### src/rtl/signed_seq_divider_if.sv
// Operand/result bundle for the sequential signed divider.
interface signed_seq_divider_if #(parameter int N = 8);
  logic             start;
  logic [2*N-1:0]   dividend;
  logic [N-1:0]     divisor;
  logic             busy;
  logic             done;
  logic [N-1:0]     quotient;
  logic [N-1:0]     remainder;
  logic             ovf;
  logic             dbz;

  modport master (
    output start, dividend, divisor,
    input  busy, done, quotient, remainder, ovf, dbz
  );

  modport slave (
    input  start, dividend, divisor,
    output busy, done, quotient, remainder, ovf, dbz
  );
endinterface

### src/rtl/signed_seq_divider.sv
// Restoring signed divider: 2N-bit dividend / N-bit divisor, one quotient bit per clock.
// Quotient truncates toward zero and saturates on overflow; remainder takes the dividend's sign.
module signed_seq_divider #(
  parameter int N = 8
) (
  input logic                 clk,
  input logic                 rst,
  signed_seq_divider_if.slave bus
);
  localparam int CW = $clog2(2*N+1);
  localparam logic [2*N-1:0] QPOS = {{(N+1){1'b0}}, {(N-1){1'b1}}};
  localparam logic [2*N-1:0] QNEG = {{N{1'b0}}, 1'b1, {(N-1){1'b0}}};
  localparam logic [N-1:0]   MAXV = {1'b0, {(N-1){1'b1}}};
  localparam logic [N-1:0]   MINV = {1'b1, {(N-1){1'b0}}};

  typedef enum logic [1:0] {IDLE, DIV, FIX} state_t;

  state_t          state;
  logic [N-1:0]    pr;
  logic [2*N-1:0]  dq;
  logic [N-1:0]    dvs;
  logic [CW-1:0]   cnt;
  logic            sign_q;
  logic            sign_r;
  logic            zdiv;

  logic [2*N-1:0]  a_mag;
  logic [N-1:0]    b_mag;
  logic [N:0]      shifted;
  logic [N-1:0]    diffv;
  logic            ge;
  logic            q_ovf;
  logic [N-1:0]    q_fix;
  logic [N-1:0]    r_fix;

  // pr stays below |divisor| <= 2^(N-1), so N bits hold it and the shifted
  // value needs only one extra bit; the subtraction result always fits N bits.
  always_comb begin
    a_mag   = bus.dividend[2*N-1] ? -bus.dividend : bus.dividend;
    b_mag   = bus.divisor[N-1] ? -bus.divisor : bus.divisor;
    shifted = {pr, dq[2*N-1]};
    ge      = shifted >= {1'b0, dvs};
    diffv   = shifted[N-1:0] - dvs;
    q_ovf   = sign_q ? (dq > QNEG) : (dq > QPOS);
    q_fix   = q_ovf ? (sign_q ? MINV : MAXV)
                    : (sign_q ? -dq[N-1:0] : dq[N-1:0]);
    r_fix   = sign_r ? -pr : pr;
  end

  always_ff @(posedge clk) begin
    if (rst) begin
      state         <= IDLE;
      bus.busy      <= 1'b0;
      bus.done      <= 1'b0;
      bus.quotient  <= '0;
      bus.remainder <= '0;
      bus.ovf       <= 1'b0;
      bus.dbz       <= 1'b0;
      pr            <= '0;
      dq            <= '0;
      dvs           <= '0;
      cnt           <= '0;
      sign_q        <= 1'b0;
      sign_r        <= 1'b0;
      zdiv          <= 1'b0;
    end else begin
      bus.done <= 1'b0;
      case (state)
        IDLE: begin
          if (bus.start) begin
            dq       <= a_mag;
            dvs      <= b_mag;
            pr       <= '0;
            sign_q   <= bus.dividend[2*N-1] ^ bus.divisor[N-1];
            sign_r   <= bus.dividend[2*N-1];
            zdiv     <= (bus.divisor == '0);
            // A zero divisor spends a single DIV slot so its result lands two edges after start.
            cnt      <= (bus.divisor == '0) ? CW'(1) : CW'(2*N);
            state    <= DIV;
            bus.busy <= 1'b1;
          end
        end
        DIV: begin
          pr  <= ge ? diffv : shifted[N-1:0];
          dq  <= {dq[2*N-2:0], ge};
          cnt <= cnt - 1'b1;
          if (cnt == CW'(1)) state <= FIX;
        end
        FIX: begin
          if (zdiv) begin
            bus.quotient  <= '0;
            bus.remainder <= '0;
            bus.ovf       <= 1'b0;
            bus.dbz       <= 1'b1;
          end else begin
            bus.quotient  <= q_fix;
            bus.remainder <= r_fix;
            bus.ovf       <= q_ovf;
            bus.dbz       <= 1'b0;
          end
          bus.done <= 1'b1;
          bus.busy <= 1'b0;
          state    <= IDLE;
        end
        default: state <= IDLE;
      endcase
    end
  end
endmodule

### src/flat_wrapper.sv
// flat-port wrapper written by rule: the top's interface ports become plain ports
module signed_seq_divider_flat 
#(
  parameter int N = 8
)
  (clk, rst, bus_start, bus_dividend, bus_divisor, bus_busy, bus_done, bus_quotient, bus_remainder, bus_ovf, bus_dbz);
  signed_seq_divider_if #(.N(N)) bus_i ();
  input logic clk;
  input logic rst;
  input wire logic [$bits(bus_i.start)-1:0] bus_start;
  input wire logic [$bits(bus_i.dividend)-1:0] bus_dividend;
  input wire logic [$bits(bus_i.divisor)-1:0] bus_divisor;
  output wire logic [$bits(bus_i.busy)-1:0] bus_busy;
  output wire logic [$bits(bus_i.done)-1:0] bus_done;
  output wire logic [$bits(bus_i.quotient)-1:0] bus_quotient;
  output wire logic [$bits(bus_i.remainder)-1:0] bus_remainder;
  output wire logic [$bits(bus_i.ovf)-1:0] bus_ovf;
  output wire logic [$bits(bus_i.dbz)-1:0] bus_dbz;
  assign bus_i.start = bus_start;
  assign bus_i.dividend = bus_dividend;
  assign bus_i.divisor = bus_divisor;
  assign bus_busy = bus_i.busy;
  assign bus_done = bus_i.done;
  assign bus_quotient = bus_i.quotient;
  assign bus_remainder = bus_i.remainder;
  assign bus_ovf = bus_i.ovf;
  assign bus_dbz = bus_i.dbz;
  signed_seq_divider #(.N(N)) u_core (.clk(clk), .rst(rst), .bus(bus_i));
endmodule
### config.mk
export PLATFORM = ihp-sg13g2
export DESIGN_NAME = signed_seq_divider_flat
export DESIGN_NICKNAME = d
export VERILOG_FILES = /design/src/rtl/signed_seq_divider_if.sv /design/src/rtl/signed_seq_divider.sv /design/src/flat_wrapper.sv
export SDC_FILE = /design/constraint.sdc
export NUM_CORES = 1
export LEC_CHECK = 0
export BUFFER_PORTS_ARGS = -buffer_cell sg13g2_buf_2
export CAP_MARGIN = 20
export CORE_ASPECT_RATIO = 1.4
export CORE_UTILIZATION = 60
export DETAILED_ROUTE_END_ITERATION = 6
export HOLD_SLACK_MARGIN = 0.1
export PLACE_DENSITY = 0.82
export REMOVE_ABC_BUFFERS = 1
export SYNTH_ARGS = -nofsm -noshare
export SYNTH_HDL_FRONTEND = slang
export SYNTH_SLANG_ARGS = --single-unit
### constraint.sdc
create_clock -name clk -period 1.7 [get_ports clk]
set_clock_uncertainty 0.05 [all_clocks]
set_input_delay 0.17 -clock clk [delete_from_list [all_inputs] [get_ports clk]]
set_output_delay 0.17 -clock clk [all_outputs]
set_load 0.005 [all_outputs]
### ihp-sg13g2_excerpts/config.mk
# Some lines of ihp-sg13g2/config.mk
# A value set with ?= is a default, which the design's own settings replace.
export DONT_USE_CELLS += \
sg13g2_lgcp_1 \
sg13g2_sighold \
sg13g2_slgcp_1 \
sg13g2_dfrbp_2
export CORE_MARGIN ?= 17.5
export PLACE_DENSITY ?= 0.65
export MIN_ROUTING_LAYER    ?= Metal2
export MAX_ROUTING_LAYER    ?= Metal5
### ihp-sg13g2_excerpts/tech.lef
# Some lines of ihp-sg13g2/lef/sg13g2_tech.lef
LAYER Metal1
  TYPE ROUTING ;
  DIRECTION HORIZONTAL ;
  PITCH 0.42 ;
  WIDTH 0.16 ;
END Metal1
LAYER Metal2
  TYPE ROUTING ;
  DIRECTION VERTICAL ;
  PITCH 0.48 ;
  WIDTH 0.20 ;
END Metal2
LAYER Metal3
  TYPE ROUTING ;
  DIRECTION HORIZONTAL ;
  PITCH 0.42 ;
  WIDTH 0.20 ;
END Metal3
LAYER Metal4
  TYPE ROUTING ;
  DIRECTION VERTICAL ;
  PITCH 0.48 ;
  WIDTH 0.20 ;
END Metal4
LAYER Metal5
  TYPE ROUTING ;
  DIRECTION HORIZONTAL ;
  PITCH 0.42 ;
  WIDTH 0.20 ;
END Metal5
# Some lines of ihp-sg13g2/lef/sg13g2_stdcell.lef
SITE CoreSite
  CLASS CORE ;
  SIZE 0.48 BY 3.78 ;
END CoreSite
### ihp-sg13g2_excerpts/setRC.tcl
# Some lines of ihp-sg13g2/setRC.tcl
# kohm/um and pF/um, for estimates until the routed wires are extracted.
set_layer_rc -layer Metal2 -resistance 2.53519E-03 -capacitance 1.69121E-04
set_layer_rc -layer Metal3 -resistance 1.54329E-03 -capacitance 1.82832E-04
set_layer_rc -layer Metal4 -resistance 6.31424E-04 -capacitance 1.66454E-04
set_layer_rc -layer Metal5 -resistance 6.84051E-04 -capacitance 8.57431E-05
set_wire_rc -signal -resistance 2.07259E-03 -capacitance 1.73072E-04
set_wire_rc -clock -resistance 2.48603E-03 -capacitance 1.44812E-04
### ihp-sg13g2_excerpts/cells.lib
/* Parts of the Liberty data used for synthesis and timing (excerpt, values as in the source). It
   holds, for a selection of cell families, the type with the most instances after synthesis of run
   1. Some cells of the worst setup path after layout of run 1 are included. Delay tables are given
   for some arcs of that path, cut to the rows and columns near its slews and loads. Where several
   tables fit an arc's edges, the slowest sets its delay; tables that set no delay on this path are
   left out. The other tables are samples, cut to their first index points. Everything else is left
   out. */
/* ihp-sg13g2/lib/sg13g2_stdcell_typ_1p20V_25C.lib */
library (sg13g2_stdcell_typ_1p20V_25C) {
  delay_model : table_lookup;
  capacitive_load_unit (1,pf);
  leakage_power_unit : "1pW";
  time_unit : "1ns";
  voltage_unit : "1V";
  nom_temperature : 25;
  nom_voltage : 1.2;
  operating_conditions (sg13g2_stdcell_typ_1p20V_25C) {
    process : 1;
    temperature : 25;
    voltage : 1.2;
  }
  power_lut_template (POWER_7x7ds1) {
    variable_1 : input_transition_time;
    variable_2 : total_output_net_capacitance;
  }
  lu_table_template (TIMING_DELAY_7x7ds1) {
    variable_1 : input_net_transition;
    variable_2 : total_output_net_capacitance;
  }
  power_lut_template (passive_POWER_7x1ds1) {
    variable_1 : input_transition_time;
  }
  cell (sg13g2_a21oi_1) {
    area : 9.072;
    cell_leakage_power : 114.477;
    pin (Y) {
      direction : "output";
      function : "!((A1*A2)+B1)";
      timing () {
        related_pin : "B1";
        timing_sense : negative_unate;
        timing_type : combinational;
        when : "(A1 * !A2)";
        cell_fall (TIMING_DELAY_7x7ds1) {
          index_1 ("0.0966, 0.174, 0.3294");
          index_2 ("0.001, 0.0234");
          values ( \
            "0.0440485, 0.120523", \
            "0.0556424, 0.155019", \
            "0.0705636, 0.206756" \
          );
        }
      }
      internal_power () {
        related_pin : "B1";
        rise_power (POWER_7x7ds1) {
          index_1 ("0.0186, 0.0966");
          index_2 ("0.001, 0.0234");
          values ( \
            "0.00220478, 0.00264468", \
            "0.00214634, 0.00240001" \
          );
        }
      }
    }
    pin (A1) {
      direction : "input";
      capacitance : 0.00301392;
    }
    pin (A2) {
      direction : "input";
      capacitance : 0.00304949;
    }
    pin (B1) {
      direction : "input";
      capacitance : 0.00287829;
    }
  }
  cell (sg13g2_a221oi_1) {
    area : 14.5152;
    pin (Y) {
      direction : "output";
      function : "!((A1*A2)+(B1*B2)+C1)";
      timing () {
        related_pin : "B2";
        timing_sense : negative_unate;
        timing_type : combinational;
        when : "(A1 * !A2 * B1 * !C1)";
        cell_rise (TIMING_DELAY_7x7ds1) {
          index_1 ("0.0186, 0.0966");
          index_2 ("0.001, 0.0234");
          values ( \
            "0.107336, 0.3069", \
            "0.136267, 0.33759" \
          );
        }
      }
    }
    pin (A1) {
      direction : "input";
      capacitance : 0.00296655;
    }
    pin (A2) {
      direction : "input";
      capacitance : 0.00300247;
    }
    pin (B1) {
      direction : "input";
      capacitance : 0.00292453;
    }
    pin (B2) {
      direction : "input";
      capacitance : 0.00302059;
    }
    pin (C1) {
      direction : "input";
      capacitance : 0.0028559;
    }
  }
  cell (sg13g2_buf_1) {
    area : 7.2576;
    pin (X) {
      direction : "output";
      function : "A";
      timing () {
        related_pin : "A";
        timing_sense : positive_unate;
        timing_type : combinational;
        cell_rise (TIMING_DELAY_7x7ds1) {
          index_1 ("0.0186, 0.0966");
          index_2 ("0.001, 0.0234, 0.039");
          values ( \
            "0.0497009, 0.115315, 0.158891", \
            "0.0829743, 0.149228, 0.192875" \
          );
        }
      }
    }
    pin (A) {
      direction : "input";
      capacitance : 0.00226339;
    }
  }
  cell (sg13g2_dfrbpq_1) {
    area : 48.9888;
    cell_leakage_power : 510.516;
    pin (Q) {
      direction : "output";
      function : "IQ";
    }
    pin (CLK) {
      direction : "input";
      capacitance : 0.00276968;
      internal_power () {
        rise_power (passive_POWER_7x1ds1) {
          index_1 ("0.0186, 0.0966");
          values ( \
            "0.0110468, 0.0106605" \
          );
        }
      }
    }
    pin (D) {
      direction : "input";
      capacitance : 0.00141962;
    }
    pin (RESET_B) {
      direction : "input";
      capacitance : 0.00508666;
    }
    ff (IQ,IQN) {
      clear : "RESET_B'";
      clocked_on : "CLK";
      next_state : "D";
    }
  }
  cell (sg13g2_nand2_1) {
    area : 7.2576;
    cell_leakage_power : 81.2456;
    pin (Y) {
      direction : "output";
      function : "!(A*B)";
    }
    pin (A) {
      direction : "input";
      capacitance : 0.00288593;
    }
    pin (B) {
      direction : "input";
      capacitance : 0.00297812;
    }
  }
  cell (sg13g2_nor2_1) {
    area : 7.2576;
    cell_leakage_power : 82.9235;
    pin (Y) {
      direction : "output";
      function : "!(A+B)";
      timing () {
        related_pin : "B";
        timing_sense : negative_unate;
        timing_type : combinational;
        cell_rise (TIMING_DELAY_7x7ds1) {
          index_1 ("0.0186, 0.0966, 0.174");
          index_2 ("0.001, 0.0234");
          values ( \
            "0.0354437, 0.167884", \
            "0.0583183, 0.203188", \
            "0.0706742, 0.236449" \
          );
        }
      }
    }
    pin (A) {
      direction : "input";
      capacitance : 0.00304068;
    }
    pin (B) {
      direction : "input";
      capacitance : 0.00291906;
    }
  }
  cell (sg13g2_nor4_2) {
    area : 21.7728;
    pin (Y) {
      direction : "output";
      function : "!(A+B+C+D)";
      timing () {
        related_pin : "D";
        timing_sense : negative_unate;
        timing_type : combinational;
        cell_rise (TIMING_DELAY_7x7ds1) {
          index_1 ("0.0186, 0.0966, 0.174");
          index_2 ("0.001, 0.0468, 0.078");
          values ( \
            "0.0622659, 0.339914, 0.524625", \
            "0.0865372, 0.365531, 0.550956", \
            "0.10441, 0.392836, 0.578081" \
          );
        }
      }
    }
    pin (A) {
      direction : "input";
      capacitance : 0.00575888;
    }
    pin (B) {
      direction : "input";
      capacitance : 0.00571716;
    }
    pin (C) {
      direction : "input";
      capacitance : 0.00567206;
    }
    pin (D) {
      direction : "input";
      capacitance : 0.00553397;
    }
  }
  cell (sg13g2_or4_1) {
    area : 14.5152;
    pin (X) {
      direction : "output";
      function : "(A+B+C+D)";
      timing () {
        related_pin : "B";
        timing_sense : positive_unate;
        timing_type : combinational;
        cell_fall (TIMING_DELAY_7x7ds1) {
          index_1 ("0.0186, 0.0966, 0.174");
          index_2 ("0.001, 0.0234");
          values ( \
            "0.181325, 0.268258", \
            "0.207851, 0.294941", \
            "0.227657, 0.315357" \
          );
        }
      }
    }
    pin (A) {
      direction : "input";
      capacitance : 0.00258785;
    }
    pin (B) {
      direction : "input";
      capacitance : 0.00249715;
    }
    pin (C) {
      direction : "input";
      capacitance : 0.00246439;
    }
    pin (D) {
      direction : "input";
      capacitance : 0.00238229;
    }
  }
  cell (sg13g2_xnor2_1) {
    area : 14.5152;
    pin (Y) {
      direction : "output";
      function : "!(A^B)";
      timing () {
        related_pin : "B";
        timing_sense : positive_unate;
        timing_type : combinational;
        when : "A";
        cell_fall (TIMING_DELAY_7x7ds1) {
          index_1 ("0.0186, 0.0966");
          index_2 ("0.001, 0.0234, 0.039");
          values ( \
            "0.0719399, 0.16319, 0.226812", \
            "0.103958, 0.197621, 0.261463" \
          );
        }
      }
    }
    pin (A) {
      direction : "input";
      capacitance : 0.00562179;
    }
    pin (B) {
      direction : "input";
      capacitance : 0.00508831;
    }
  }
}
# Use of the excerpt's cells after synthesis of run 1
[synth_cell_usage]
columns = ["cell", "count", "area_um2"]
rows = [
  ["dfrbpq_1", 62, 3037.3],
  ["nor2_1", 56, 406.4],
  ["a21oi_1", 50, 453.6],
  ["nand2_1", 40, 290.3],
  ["buf_1", 29, 210.5],
  ["xnor2_1", 26, 377.4],
  ["a221oi_1", 21, 304.8],
  ["or4_1", 6, 87.1],
  ["nor4_2", 2, 43.5],
  ["other types (27)", 233, 2376.1],
  ["total", 525, 7587.1],
]

# Cell delays on the worst setup path of the routed design of run 1
# Loads are pin plus wire capacitance. Wire resistance can move a delay away from a plain table lookup.
[layout_launch]
path_kind = "input-to-reg"
input_arrival_ns = 0.1700
[layout_arcs]
columns = ["cell", "pins", "edges", "wire_delay_in_ns", "in_slew_ns", "load_pF", "cell_delay_ns", "out_arrival_ns"]
rows = [
  ["dlygate4sd3_1", "A to X", "fall to fall", 0.0000, 0.0000, 0.0038, 0.3583, 0.5283],
  ["buf_2", "A to X", "fall to fall", 0.0000, 0.0390, 0.0165, 0.0914, 0.6198],
  ["or4_1", "B to X", "fall to fall", 0.0002, 0.0376, 0.0179, 0.2532, 0.8731],
  ["nor4_2", "D to Y", "fall to rise", 0.0001, 0.0918, 0.0060, 0.1153, 0.9886],
  ["buf_2", "A to X", "rise to rise", 0.0001, 0.1169, 0.0309, 0.1463, 1.1349],
  ["buf_1", "A to X", "rise to rise", 0.0006, 0.0740, 0.0047, 0.0844, 1.2199],
  ["a21oi_1", "A1 to Y", "rise to fall", 0.0000, 0.0307, 0.0059, 0.0651, 1.2850],
  ["xnor2_1", "B to Y", "fall to fall", 0.0000, 0.0579, 0.0087, 0.1197, 1.4048],
  ["a221oi_1", "B2 to Y", "fall to rise", 0.0001, 0.0688, 0.0100, 0.2063, 1.6112],
  ["a21oi_1", "B1 to Y", "rise to fall", 0.0002, 0.1871, 0.0059, 0.0795, 1.6909],
  ["nor2_1", "B to Y", "fall to rise", 0.0001, 0.0658, 0.0023, 0.0575, 1.7485],
]
[layout_capture]
arrival_time_ns = 1.7485
t_required_ns = 1.8600
slack_ns = 0.1115

==> results of run 1 <==
==> sequential cells by signal, summed over array words and instances (netlist names) <==
signal and count:
u_core.bus.remainder 8, u_core.bus.ovf 1, u_core.zdiv 1, u_core.bus.done 1
u_core.state 2, u_core.bus.quotient 8, u_core.sign_q 1, u_core.cnt 5
u_core.pr 8, u_core.dq 16, u_core.dvs 8, u_core.sign_r 1
u_core.bus.busy 1, u_core.bus.dbz 1
==> synth_stat cells (2+ instances only) <==
master	n	area [sq um]
nor3_1	25	227
nor4_1	8	87.1
a21o_1	2	25.4
or4_1	6	87.1
nand4_1	3	32.7
o21ai_1	29	263
and3_1	2	25.4
xor2_1	10	145
or2_1	9	81.6
inv_1	35	191
a221oi_1	21	305
nor2b_2	2	25.4
nor4_2	2	43.5
a22oi_1	19	206
a21oi_1	50	454
buf_2	2	18.1
buf_16	2	90.7
xnor2_1	26	377
nand3_1	19	172
buf_4	7	102
and2_1	13	118
nand2b_2	3	43.5
nand2_1	40	290
nand2b_1	10	90.7
nor2_1	56	406
nor2b_1	16	145
dfrbpq_1	62	3040
buf_8	6	142
and4_1	2	29.0
buf_1	29	210
or3_1	4	50.8
==> layer usage <==
metal | wire length (microns) | part of all wire, %
Metal5 | 0 | 0
Metal2 | 8260 | 57
Metal4 | 913 | 6.3
Metal3 | 5240 | 36
==> power by group through the flow <==
stage | Combinational (W) | Clock, W | Sequential, W
floorplan | 0.000374 | 0 | 0.00215
global placement | 0.000532 | 0 | 0.00215
detailed placement | 0.000547 | 0 | 0.00216
CTS | 0.000568 | 0.00114 | 0.00214
global route | 0.000667 | 0.00120 | 0.00215
finish | 0.000595 | 0.00112 | 0.00214
==> worst max path at each step <==
stage	depth (start not counted)	slack, ns	to
3_5_place_dp	8	0.13	u_core.dq[13]
6_report	11	0.11	u_core.dq[13]
5_1_grt	10	-0.02	u_core.pr[6]
4_1_cts	7	0.01	u_core.dq[15]
3_3_place_gp	8	0.20	u_core.pr[0]
2_1_floorplan	4	-0.07	u_core.pr[5]
==> critical path, stage by stage <==
cell,delay (ns)
dlygate4sd3_1,0.36
buf_2,0.09
or4_1,0.25
nor4_2,0.12
buf_2,0.15
buf_1,0.08
a21oi_1,0.07
xnor2_1,0.12
a221oi_1,0.21
a21oi_1,0.08
nor2_1,0.06
==> per-stage QoR <==
step | area [sq um] | std cells | TNS [ns] | hold WS [ns]
after floorplan | 7470 | 540 | -0.279 | 0.173
after global placement | 8170 | 625 | 0 | 0.223
after detailed placement | 8170 | 625 | 0 | 0.232
after CTS | 8800 | 658 | 0 | 0.101
after global routing | 8910 | 672 | -0.0208 | 0.121
final | 8910 | 672 | 0 | 0.117
==> kinds of logic after synthesis <==
kind of cell | synth area share [%]
AND/OR/NAND/NOR | 26.3
flip-flops | 40.0
AO/OA/AOI/OAI | 16.5
other | 0.0957
buffers and inverters | 9.92
XOR/XNOR | 6.89
multiplexers | 0.239
==> repair_timing <==
action | 4_1_cts | 5_1_grt
hold buffers | 14 | 0
endpoints found under the hold margin | 19 | 0
resized for setup | 0 | 4
setup endpoints to repair | 0 | 3
setup buffers | 0 | 14
==> cell type report <==
cell class	count	area [sq um]
Fill cell	577	3240
Tie cell	62	450
Multi-Input combinational cell	381	3800
Inverter	35	191
Sequential cell	62	3040
Clock inverter	2	10.9
Clock buffer	17	392
Timing Repair Buffer	113	1030
==> cell usage in the layout (no fill, tap or decap), types with 10 or more instances in the layout <==
| cell | instances |
|---|---|
| tiehi | 62 |
| dfrbpq_1 | 60 |
| nor2_1 | 56 |
| buf_1 | 51 |
| a21oi_1 | 50 |
| buf_2 | 48 |
| nand2_1 | 40 |
| inv_1 | 37 |
| o21ai_1 | 29 |
| xnor2_1 | 26 |
| nor3_1 | 25 |
| a221oi_1 | 21 |
| a22oi_1 | 19 |
| nand3_1 | 19 |
| nor2b_1 | 16 |
| buf_8 | 16 |
| dlygate4sd3_1 | 14 |
| and2_1 | 13 |
| xor2_1 | 10 |
==> results.py, run 1 <==
metrics = {
    "drt": {
        "drcViolationCount": 0,
        "vias": 4001,
        "wirelength_mm": 14.4,
        "drtPass1Iterations": 4,
        "vias_per_cell": 5.95,
        "ant_nets": 0,
        "wire_per_inst_microns": 21.4,
        "drt_iter0_markers": 318,
    },
    "critical_path": {
        "reg2reg_to": "u_core.pr[6]",
        "crit_start": "bus_dividend[0]",
        "r2r_start": "u_core.dvs[0]",
        "end_kind": "flip-flop",
        "arrival_ns": 1.75,
        "path_class": "input pin to flip-flop",
        "ff2ff_setup_slack_ns": 0.13,
        "cp-start-kind": "input pin",
        "cp_max_fo": 8,
        "crit_required_ns": 1.86,
        "reg2regPathDepth": 10,
    },
    "floorplanning": {
        "io_pins": 47,
        "coreArea_sq_um": 12200,
        "die_h_microns": 168,
        "num_tap_cells": 0,
        "start_util_pct": 62.4,
        "rows": 34,
        "die_area_sq_um": 21900,
        "die_x_microns": 130,
    },
    "cts": {
        "cts_inserted_buffers": 17,
        "cts_buffer_depth": 2,
        "cts_sinks": 62,
        "cts_root_buffer": "buf_4",
        "clk_latency_ns": 0.33,
        "cts.clk_slew.worst_paths_ns": 0.03,
        "h-tree-depth": 4,
        "cts_tree": "built",
    },
    "synthesis": {
        "synth-seq-area-share_pct": 40.0,
        "ys_ff_latch": 62,
        "yosysUniqueCellTypes": 36,
        "avgSynthCellArea_sq_um": 14.5,
        "yosys_warnings": 1,
        "syn_area_sq_um": 7590,
        "synth_flop_cell": "dfrbpq_1",
        "synthCells": 525,
    },
    "outcome": {
        "violations": "max-fanout violations",
        "outcome": "finished, violations left",
    },
    "finish": {
        "nNetsFinal": 699,
        "diodes": 0,
        "syn_to_final_growth_pct": 17.5,
        "drive_gt1_share_pct": 11.5,
        "post-route-util_pct": 73.4,
    },
    "place": {
        "hpwlAfterDp_mm": 10.8,
        "dp_slack_ns": 0.133,
        "gp_congestion": 0.502,
        "port_buffers": 46,
    },
    "flow_run": {
        "maxCapViolCount": 0,
    },
    "sta": {
        "fmax_ghz": 0.630,
        "drv_fanout": 1,
        "relSlewSlack_pct": 86.0,
        "min_period_ns": 1.59,
        "fin_ws_ns": 0.111,
        "worst_pin_slew_ns": 0.352,
        "fin_crit_sh_pct": 93.4,
        "slew_violations": 0,
        "hold_viol": 0,
        "setup_violations": 0,
    },
    "min_path": {
        "hold_end": "u_core.dq[7]",
        "min_path_type": "input pin to flip-flop",
        "hp-start": "bus_dividend[7]",
        "min_path_cells": 5,
    },
    "pwr": {
        "p_seq_share_pct": 55.5,
        "power_leakage_nw": 251,
        "power_frac_comb_pct": 15.4,
        "intPower_w": 0.00304,
        "switching_share_pct": 21.1,
        "pwr-share-clk_pct": 29.1,
        "power_w": 0.00385,
        "netSwitchingPower_w": 0.000812,
        "powerDensity_nw_per_um2": 432,
        "ir_drop_mv": 5.47,
    },
    "global_routing": {
        "grt.overflow.total": 0,
        "grtUsagemetal3_pct": 11.6,
        "grt_pass1_wl_mm": 23.1,
        "gr-usage-metal2_pct": 27.0,
        "grt_pass1_vias": 3703,
        "grt_max_degree": 17,
        "metal4_usage_pct": 0.194,
        "antenna_found_initial": 0,
        "grtUsageTotal_pct": 9.15,
        "grt.busiest_layer": "Metal2",
    },
}
Note: power is estimated with default switching activity, not from simulation.
==> inputs of run 2 (changes only) <==
Settings changed: CORE_MARGIN set to 20.
==> run 2 against run 1 <==
Net effect:
- the flow still finishes with violations (max-fanout violations)
- clock-buffer cell count unchanged
- sequential share of layout area up 0.29 points
- non-clock buffer count down 10
- final cell count down 1.5%
- combinational power about the same
- clock power about the same
- fmax down 0.80%
- total power down 0.31%
- first-iteration DRC count down 9.4%
- sequential cell count unchanged
- setup slack worse by 0.013 ns
- sequential power about the same
- critical path type is now flip-flop to flip-flop
- critical endpoint is now u_core.dq[0]
- largest power group unchanged
- highest routed layer unchanged
==> results.py, run 2 (synthesized netlist as in run 1, its figures left out) <==
metrics = {
    "outcome": {
        "outcome": "finished, violations left",
        "violations": "max-fanout violations",
    },
    "critical_path": {
        "critical_path.max_stage_delay_ns": 0.26,
        "r2r_start": "u_core.dvs[1]",
        "cp-start-kind": "flip-flop",
        "path_cells": "nor2b_2 > a221oi_1 > nand4_1 > a221oi_1 > buf_1 > or4_1 > o21ai_1 > a21oi_1",
        "end_kind": "flip-flop",
        "reg2reg_to": "u_core.dq[0]",
        "arrival_ns": 1.75,
        "crit_top_cell": "a221oi_1",
        "timing.critical_path.slowest_stage_cell": "a221oi_1",
        "crit_required_ns": 1.85,
        "ff2ff_setup_slack_ns": 0.1,
        "reg2regPathDepth": 8,
        "cp_max_fo": 6,
        "path_class": "flip-flop to flip-flop",
    },
    "drt": {
        "drt-metal2-wl_mm": 8.31,
        "drtPass1Iterations": 5,
        "drt_iter0_markers": 288,
        "ant_nets": 0,
        "vias": 3955,
        "vias_per_cell": 5.97,
        "dr_wl_metal3_mm": 5.37,
        "wire_per_inst_microns": 21.8,
        "wirelength_mm": 14.5,
        "wl_metal4_microns": 780,
        "drcViolationCount": 0,
    },
    "sta": {
        "relSlewSlack_pct": 85.4,
        "drv_fanout": 1,
        "holdWs_ns": 0.117,
        "fmax_ghz": 0.624,
        "finalSetupTns_ns": 0,
        "hold_viol": 0,
        "min_period_ns": 1.60,
        "worst_pin_slew_ns": 0.367,
        "fin_crit_sh_pct": 94.2,
        "setup_violations": 0,
        "slew_violations": 0,
        "fin_ws_ns": 0.0986,
    },
    "floorplanning": {
        "rows": 34,
        "num_tap_cells": 0,
        "die_x_microns": 135,
        "coreArea_sq_um": 12200,
        "start_util_pct": 62.4,
        "die_h_microns": 173,
        "die_area_sq_um": 23400,
        "io_pins": 47,
    },
    "pwr": {
        "powerDensity_nw_per_um2": 435,
        "power_leakage_nw": 257,
        "ir_drop_mv": 4.98,
        "power_w": 0.00384,
    },
    "cts": {
        "h-tree-depth": 4,
        "cts_buffer_depth": 2,
        "cts_sinks": 62,
        "cts_inserted_buffers": 17,
        "cts_tree": "built",
        "cts_root_buffer": "buf_4",
        "clk_latency_ns": 0.33,
        "cts.clk_slew.worst_paths_ns": 0.03,
    },
    "finish": {
        "diodes": 0,
        "drive_gt1_share_pct": 11.2,
        "fin_area_sq_um": 8830,
        "final_common_cell": "tiehi",
        "final-seq-area_sq_um": 3040,
        "layout_common_cells": "tiehi (62), dfrbpq_1 (61), nor2_1 (56), a21oi_1 (50), buf_2 (47)",
        "largest-register": "u_core.dq",
        "nNetsFinal": 689,
        "multiInputGateArea_sq_um": 3790,
        "largest_register_ffs": 16,
        "syn_to_final_growth_pct": 16.4,
        "n_fill_cell": 564,
    },
    "min_path": {
        "min_path_cells": 5,
        "hp-start": "bus_dividend[12]",
        "hold_end": "u_core.dq[12]",
        "min_path_type": "input pin to flip-flop",
    },
    "place": {
        "port_buffers": 46,
        "dp_slack_ns": 0.0758,
        "hpwlAfterDp_mm": 11.2,
        "place_area_sq_um": 8180,
        "gp_congestion": 0.504,
    },
    "global_routing": {
        "grt_pass1_wl_mm": 23.4,
        "grt_pass1_vias": 3815,
        "grt_max_degree": 17,
        "grt.overflow.total": 0,
        "grtUsageTotal_pct": 8.71,
        "antenna_found_initial": 0,
    },
    "flow_run": {
        "maxCapViolCount": 0,
    },
}
-- run 2: cell types whose count changed in the layout (fill, tap and decap cells not counted) --
| cell | change |
|---|---|
| dfrbpq_1 | +1 |
| dfrbpq_2 | -1 |
| buf_1 | -9 |
| nand2b_2 | -1 |
| nand2b_1 | +1 |
| buf_2 | -1 |
-- run 2: worst max-delay path, delay by kind of cell, from the launching register on --
kind	cells	cell delay (ns)
AND/OR/NAND/NOR	3	0.48
AO/OA/AOI/OAI	4	0.59
buffers and inverters	1	0.13
flip-flops	1	0.21
-- run 2: per-layer routing --
metal | GRT usage (%) | up-vias | share of wire, %
Metal5 | 0 | - | 0
Metal4 | 0.175 | 0 | 5.4
Metal3 | 11.5 | 132 | 37
Metal2 | 24.6 | 1767 | 57
Metal1 | - | 2056 | -
-- run 2: what timing repair did --
action,4_1_cts,5_1_grt
setup endpoints to repair,0,7
hold endpoints to repair,18,0
setup buffers,0,3
gates resized for setup,0,2
hold buffers,14,0
-- run 2: layout make-up --
class	instances	area share [%]
multi-input cells	381	42.9
flip-flops and latches	62	34.4
repair buffers	103	10.9
tie cells	62	5.09
clock buffers	17	4.44
inverters	35	2.16
clock inverters	2	0.123
-- run 2: per-stage QoR --
stage / util (%) / cells
after detailed placement: 67.3 / 626
after CTS: 72.5 / 659
after global routing: 72.7 / 662
after global placement: 67.3 / 626
after floorplan: - / 540
final: 72.7 / 662
-- run 2: worst max path at each step --
stage,from,end,slack (ns),cells after the start
after global placement,u_core.pr[0],u_core.pr[6],0.17,8
after CTS,u_core.pr[0],u_core.pr[6],0.06,8
after detailed placement,u_core.dvs[2],u_core.pr[6],0.08,8
after global routing,u_core.dvs[1],u_core.dq[0],-0.02,8
after floorplan,u_core.state[0],u_core.pr[5],-0.07,4
final,u_core.dvs[1],u_core.dq[0],0.1,8
-- run 2: power by group --
part / total [W] / internal [W] / switching [W]
logic: 0.000594 / 0.000242 / 0.000353
registers: 0.00214 / 0.00208 / 0.0000565
clock network: 0.00111 / 0.000711 / 0.000399
==> inputs of run 3 (changes only) <==
Settings changed: CORE_MARGIN 20 to 18, REMOVE_ABC_BUFFERS 1 to not set.
==> run 3 against run 2 <==
Net effect:
- the flow still finishes with violations (max-fanout violations)
- core utilization fell by 0.075 points
- first-iteration DRC count rose by 3.1%
- final cell count fell by 0.15%
- fmax rose by 0.40%
- design area fell by 0.10%
- clock-buffer cell count did not move
- register-to-register slack barely moved
- combinational power barely moved
- global-route usage rose by 0.75 points
==> results.py, run 3 (synthesized netlist as in run 1, its figures left out) <==
metrics = {
    "drt": {
        "wire_per_inst_microns": 22.3,
        "drcViolationCount": 0,
        "wirelength_mm": 14.8,
        "drtPass1Iterations": 4,
        "ant_nets": 0,
        "wl_metal4_microns": 910,
        "dr_wl_metal3_mm": 4.84,
        "vias": 4075,
        "vias_per_cell": 6.16,
        "drt_iter0_markers": 297,
        "drt-metal2-wl_mm": 8.98,
    },
    "critical_path": {
        "path_delay_family": "buffers and inverters",
        "r2r_start": "u_core.state[0]",
        "critical_path.max_stage_delay_ns": 0.42,
        "crit_start": "bus_start",
        "path_cells": "dlygate4sd3_1 > buf_2 > nand2b_1 > nand2b_1 > nor3_1 > nand3_1 > dlygate4sd3_1 > a21oi_1",
        "crit_required_ns": 1.85,
        "cp_max_fo": 8,
        "ff2ff_setup_slack_ns": 0.10,
        "cp.buffers_inverters": 3,
        "path_class": "input pin to flip-flop",
        "timing.critical_path.slowest_stage_cell": "dlygate4sd3_1",
        "cp-start-kind": "input pin",
        "arrival_ns": 1.75,
        "end_kind": "flip-flop",
    },
    "cts": {
        "cts_sinks": 62,
        "cts-resized-gates": 0,
        "cts_buffer_depth": 2,
        "cts_inserted_buffers": 17,
        "cts.clk_slew.worst_paths_ns": 0.03,
        "cts_root_buffer": "buf_4",
        "clk_latency_ns": 0.33,
        "cts_tree": "built",
        "h-tree-depth": 4,
    },
    "outcome": {
        "violations": "max-fanout violations",
        "outcome": "finished, violations left",
    },
    "place": {
        "gp_congestion": 0.531,
        "hpwlAfterDp_mm": 11.6,
        "port_buffers": 46,
        "dp_slack_ns": 0.0373,
    },
    "pwr": {
        "p_seq_share_pct": 55.5,
        "ir_drop_mv": 3.73,
        "intPower_w": 0.00303,
        "power_frac_comb_pct": 15.4,
        "switching_share_pct": 21.3,
        "power_w": 0.00386,
        "netSwitchingPower_w": 0.000823,
        "power_leakage_nw": 253,
        "powerDensity_nw_per_um2": 437,
        "pwr-share-clk_pct": 29.1,
    },
    "floorplanning": {
        "die_h_microns": 169,
        "rows": 34,
        "start_util_pct": 62.4,
        "num_tap_cells": 0,
        "die_area_sq_um": 22200,
        "coreArea_sq_um": 12200,
        "die_x_microns": 131,
        "io_pins": 47,
    },
    "min_path": {
        "hp-start": "bus_dividend[13]",
        "min_path_type": "input pin to flip-flop",
    },
    "sta": {
        "slew_violations": 0,
        "fin_crit_sh_pct": 93.8,
        "min_period_ns": 1.60,
        "finalSetupTns_ns": 0,
        "drv_fanout": 1,
        "fmax_ghz": 0.627,
        "setup_violations": 0,
        "fin_ws_ns": 0.105,
        "hold_viol": 0,
        "worst_pin_slew_ns": 0.425,
        "grt_setup_unrepaired": "no",
        "relSlewSlack_pct": 83.1,
    },
    "finish": {
        "nNetsFinal": 688,
        "post-route-util_pct": 72.6,
        "largest_register_ffs": 16,
        "layout_common_cells": "dfrbpq_1 (62), tiehi (62), nor2_1 (56), a21oi_1 (50), buf_2 (47)",
        "drive_gt1_share_pct": 11.0,
        "diodes": 0,
        "largest-register": "u_core.dq",
        "syn_to_final_growth_pct": 16.3,
    },
    "flow_run": {
        "maxCapViolCount": 0,
    },
    "global_routing": {
        "grt_pass1_wl_mm": 24.1,
        "grt_pass1_vias": 3854,
        "grt_max_degree": 17,
        "grt.overflow.total": 0,
        "grtUsageTotal_pct": 9.46,
        "antenna_found_initial": 0,
    },
}
run 3: cell count changes in the layout (fill, tap and decap cells not counted):
cell / delta
buf_1: -1
dfrbpq_1: +1
dfrbpq_2: -1
run 3: area by class of cell:
cell class                      instances  area [sq um]
Fill cell                             595          3330
Clock buffer                           17           392
Inverter                               35           191
Multi-Input combinational cell        381          3790
Clock inverter                          2          10.9
Tie cell                               62           450
Sequential cell                        62          3040
Timing Repair Buffer                  102           953
run 3: path summary, 6_finish.rpt:
check | cells after the start | end
max | 8 | u_core.dq[15]
min | 5 | u_core.dq[13]
max reg2reg | 6 | u_core.dq[15]
min reg2reg | 2 | u_core.bus.quotient[1]
run 3: metal layers:
metal | track usage [%] | share of wire (%)
Metal2 | 29.0 | 61
Metal4 | 0.365 | 6.2
Metal5 | 0 | 0.23
Metal3 | 11.0 | 33
run 3: power by group through the flow:
stage          Sequential [W]  Combinational (W)  Clock (W)
5_1_grt               0.00215           0.000660    0.00120
3_3_place_gp          0.00216           0.000536          0
6_report              0.00214           0.000593    0.00112
3_5_place_dp          0.00216           0.000555          0
4_1_cts               0.00214           0.000576    0.00114
2_1_floorplan         0.00213           0.000476          0
run 3: repair_timing:
action                                  in CTS  in global routing
hold buffers                                14                  0
endpoints found under the setup margin       0                  4
hold endpoints to repair                    17                  0
setup buffers                                0                  2
run 3: worst register-to-register path: stages (launching register included):
cell	delay (ns)
dfrbpq_1	0.23
nand2b_1	0.16
nand2b_1	0.29
nor3_1	0.14
nand3_1	0.10
dlygate4sd3_1	0.42
a21oi_1	0.07
run 3: metrics by stage:
step                      hold slack, ns  instances  area, sq um
after floorplan                    0.220        586         8030
after global placement             0.226        626         8180
after detailed placement           0.226        626         8180
after CTS                          0.103        659         8810
after global routing               0.118        661         8820
final                              0.115        661         8820
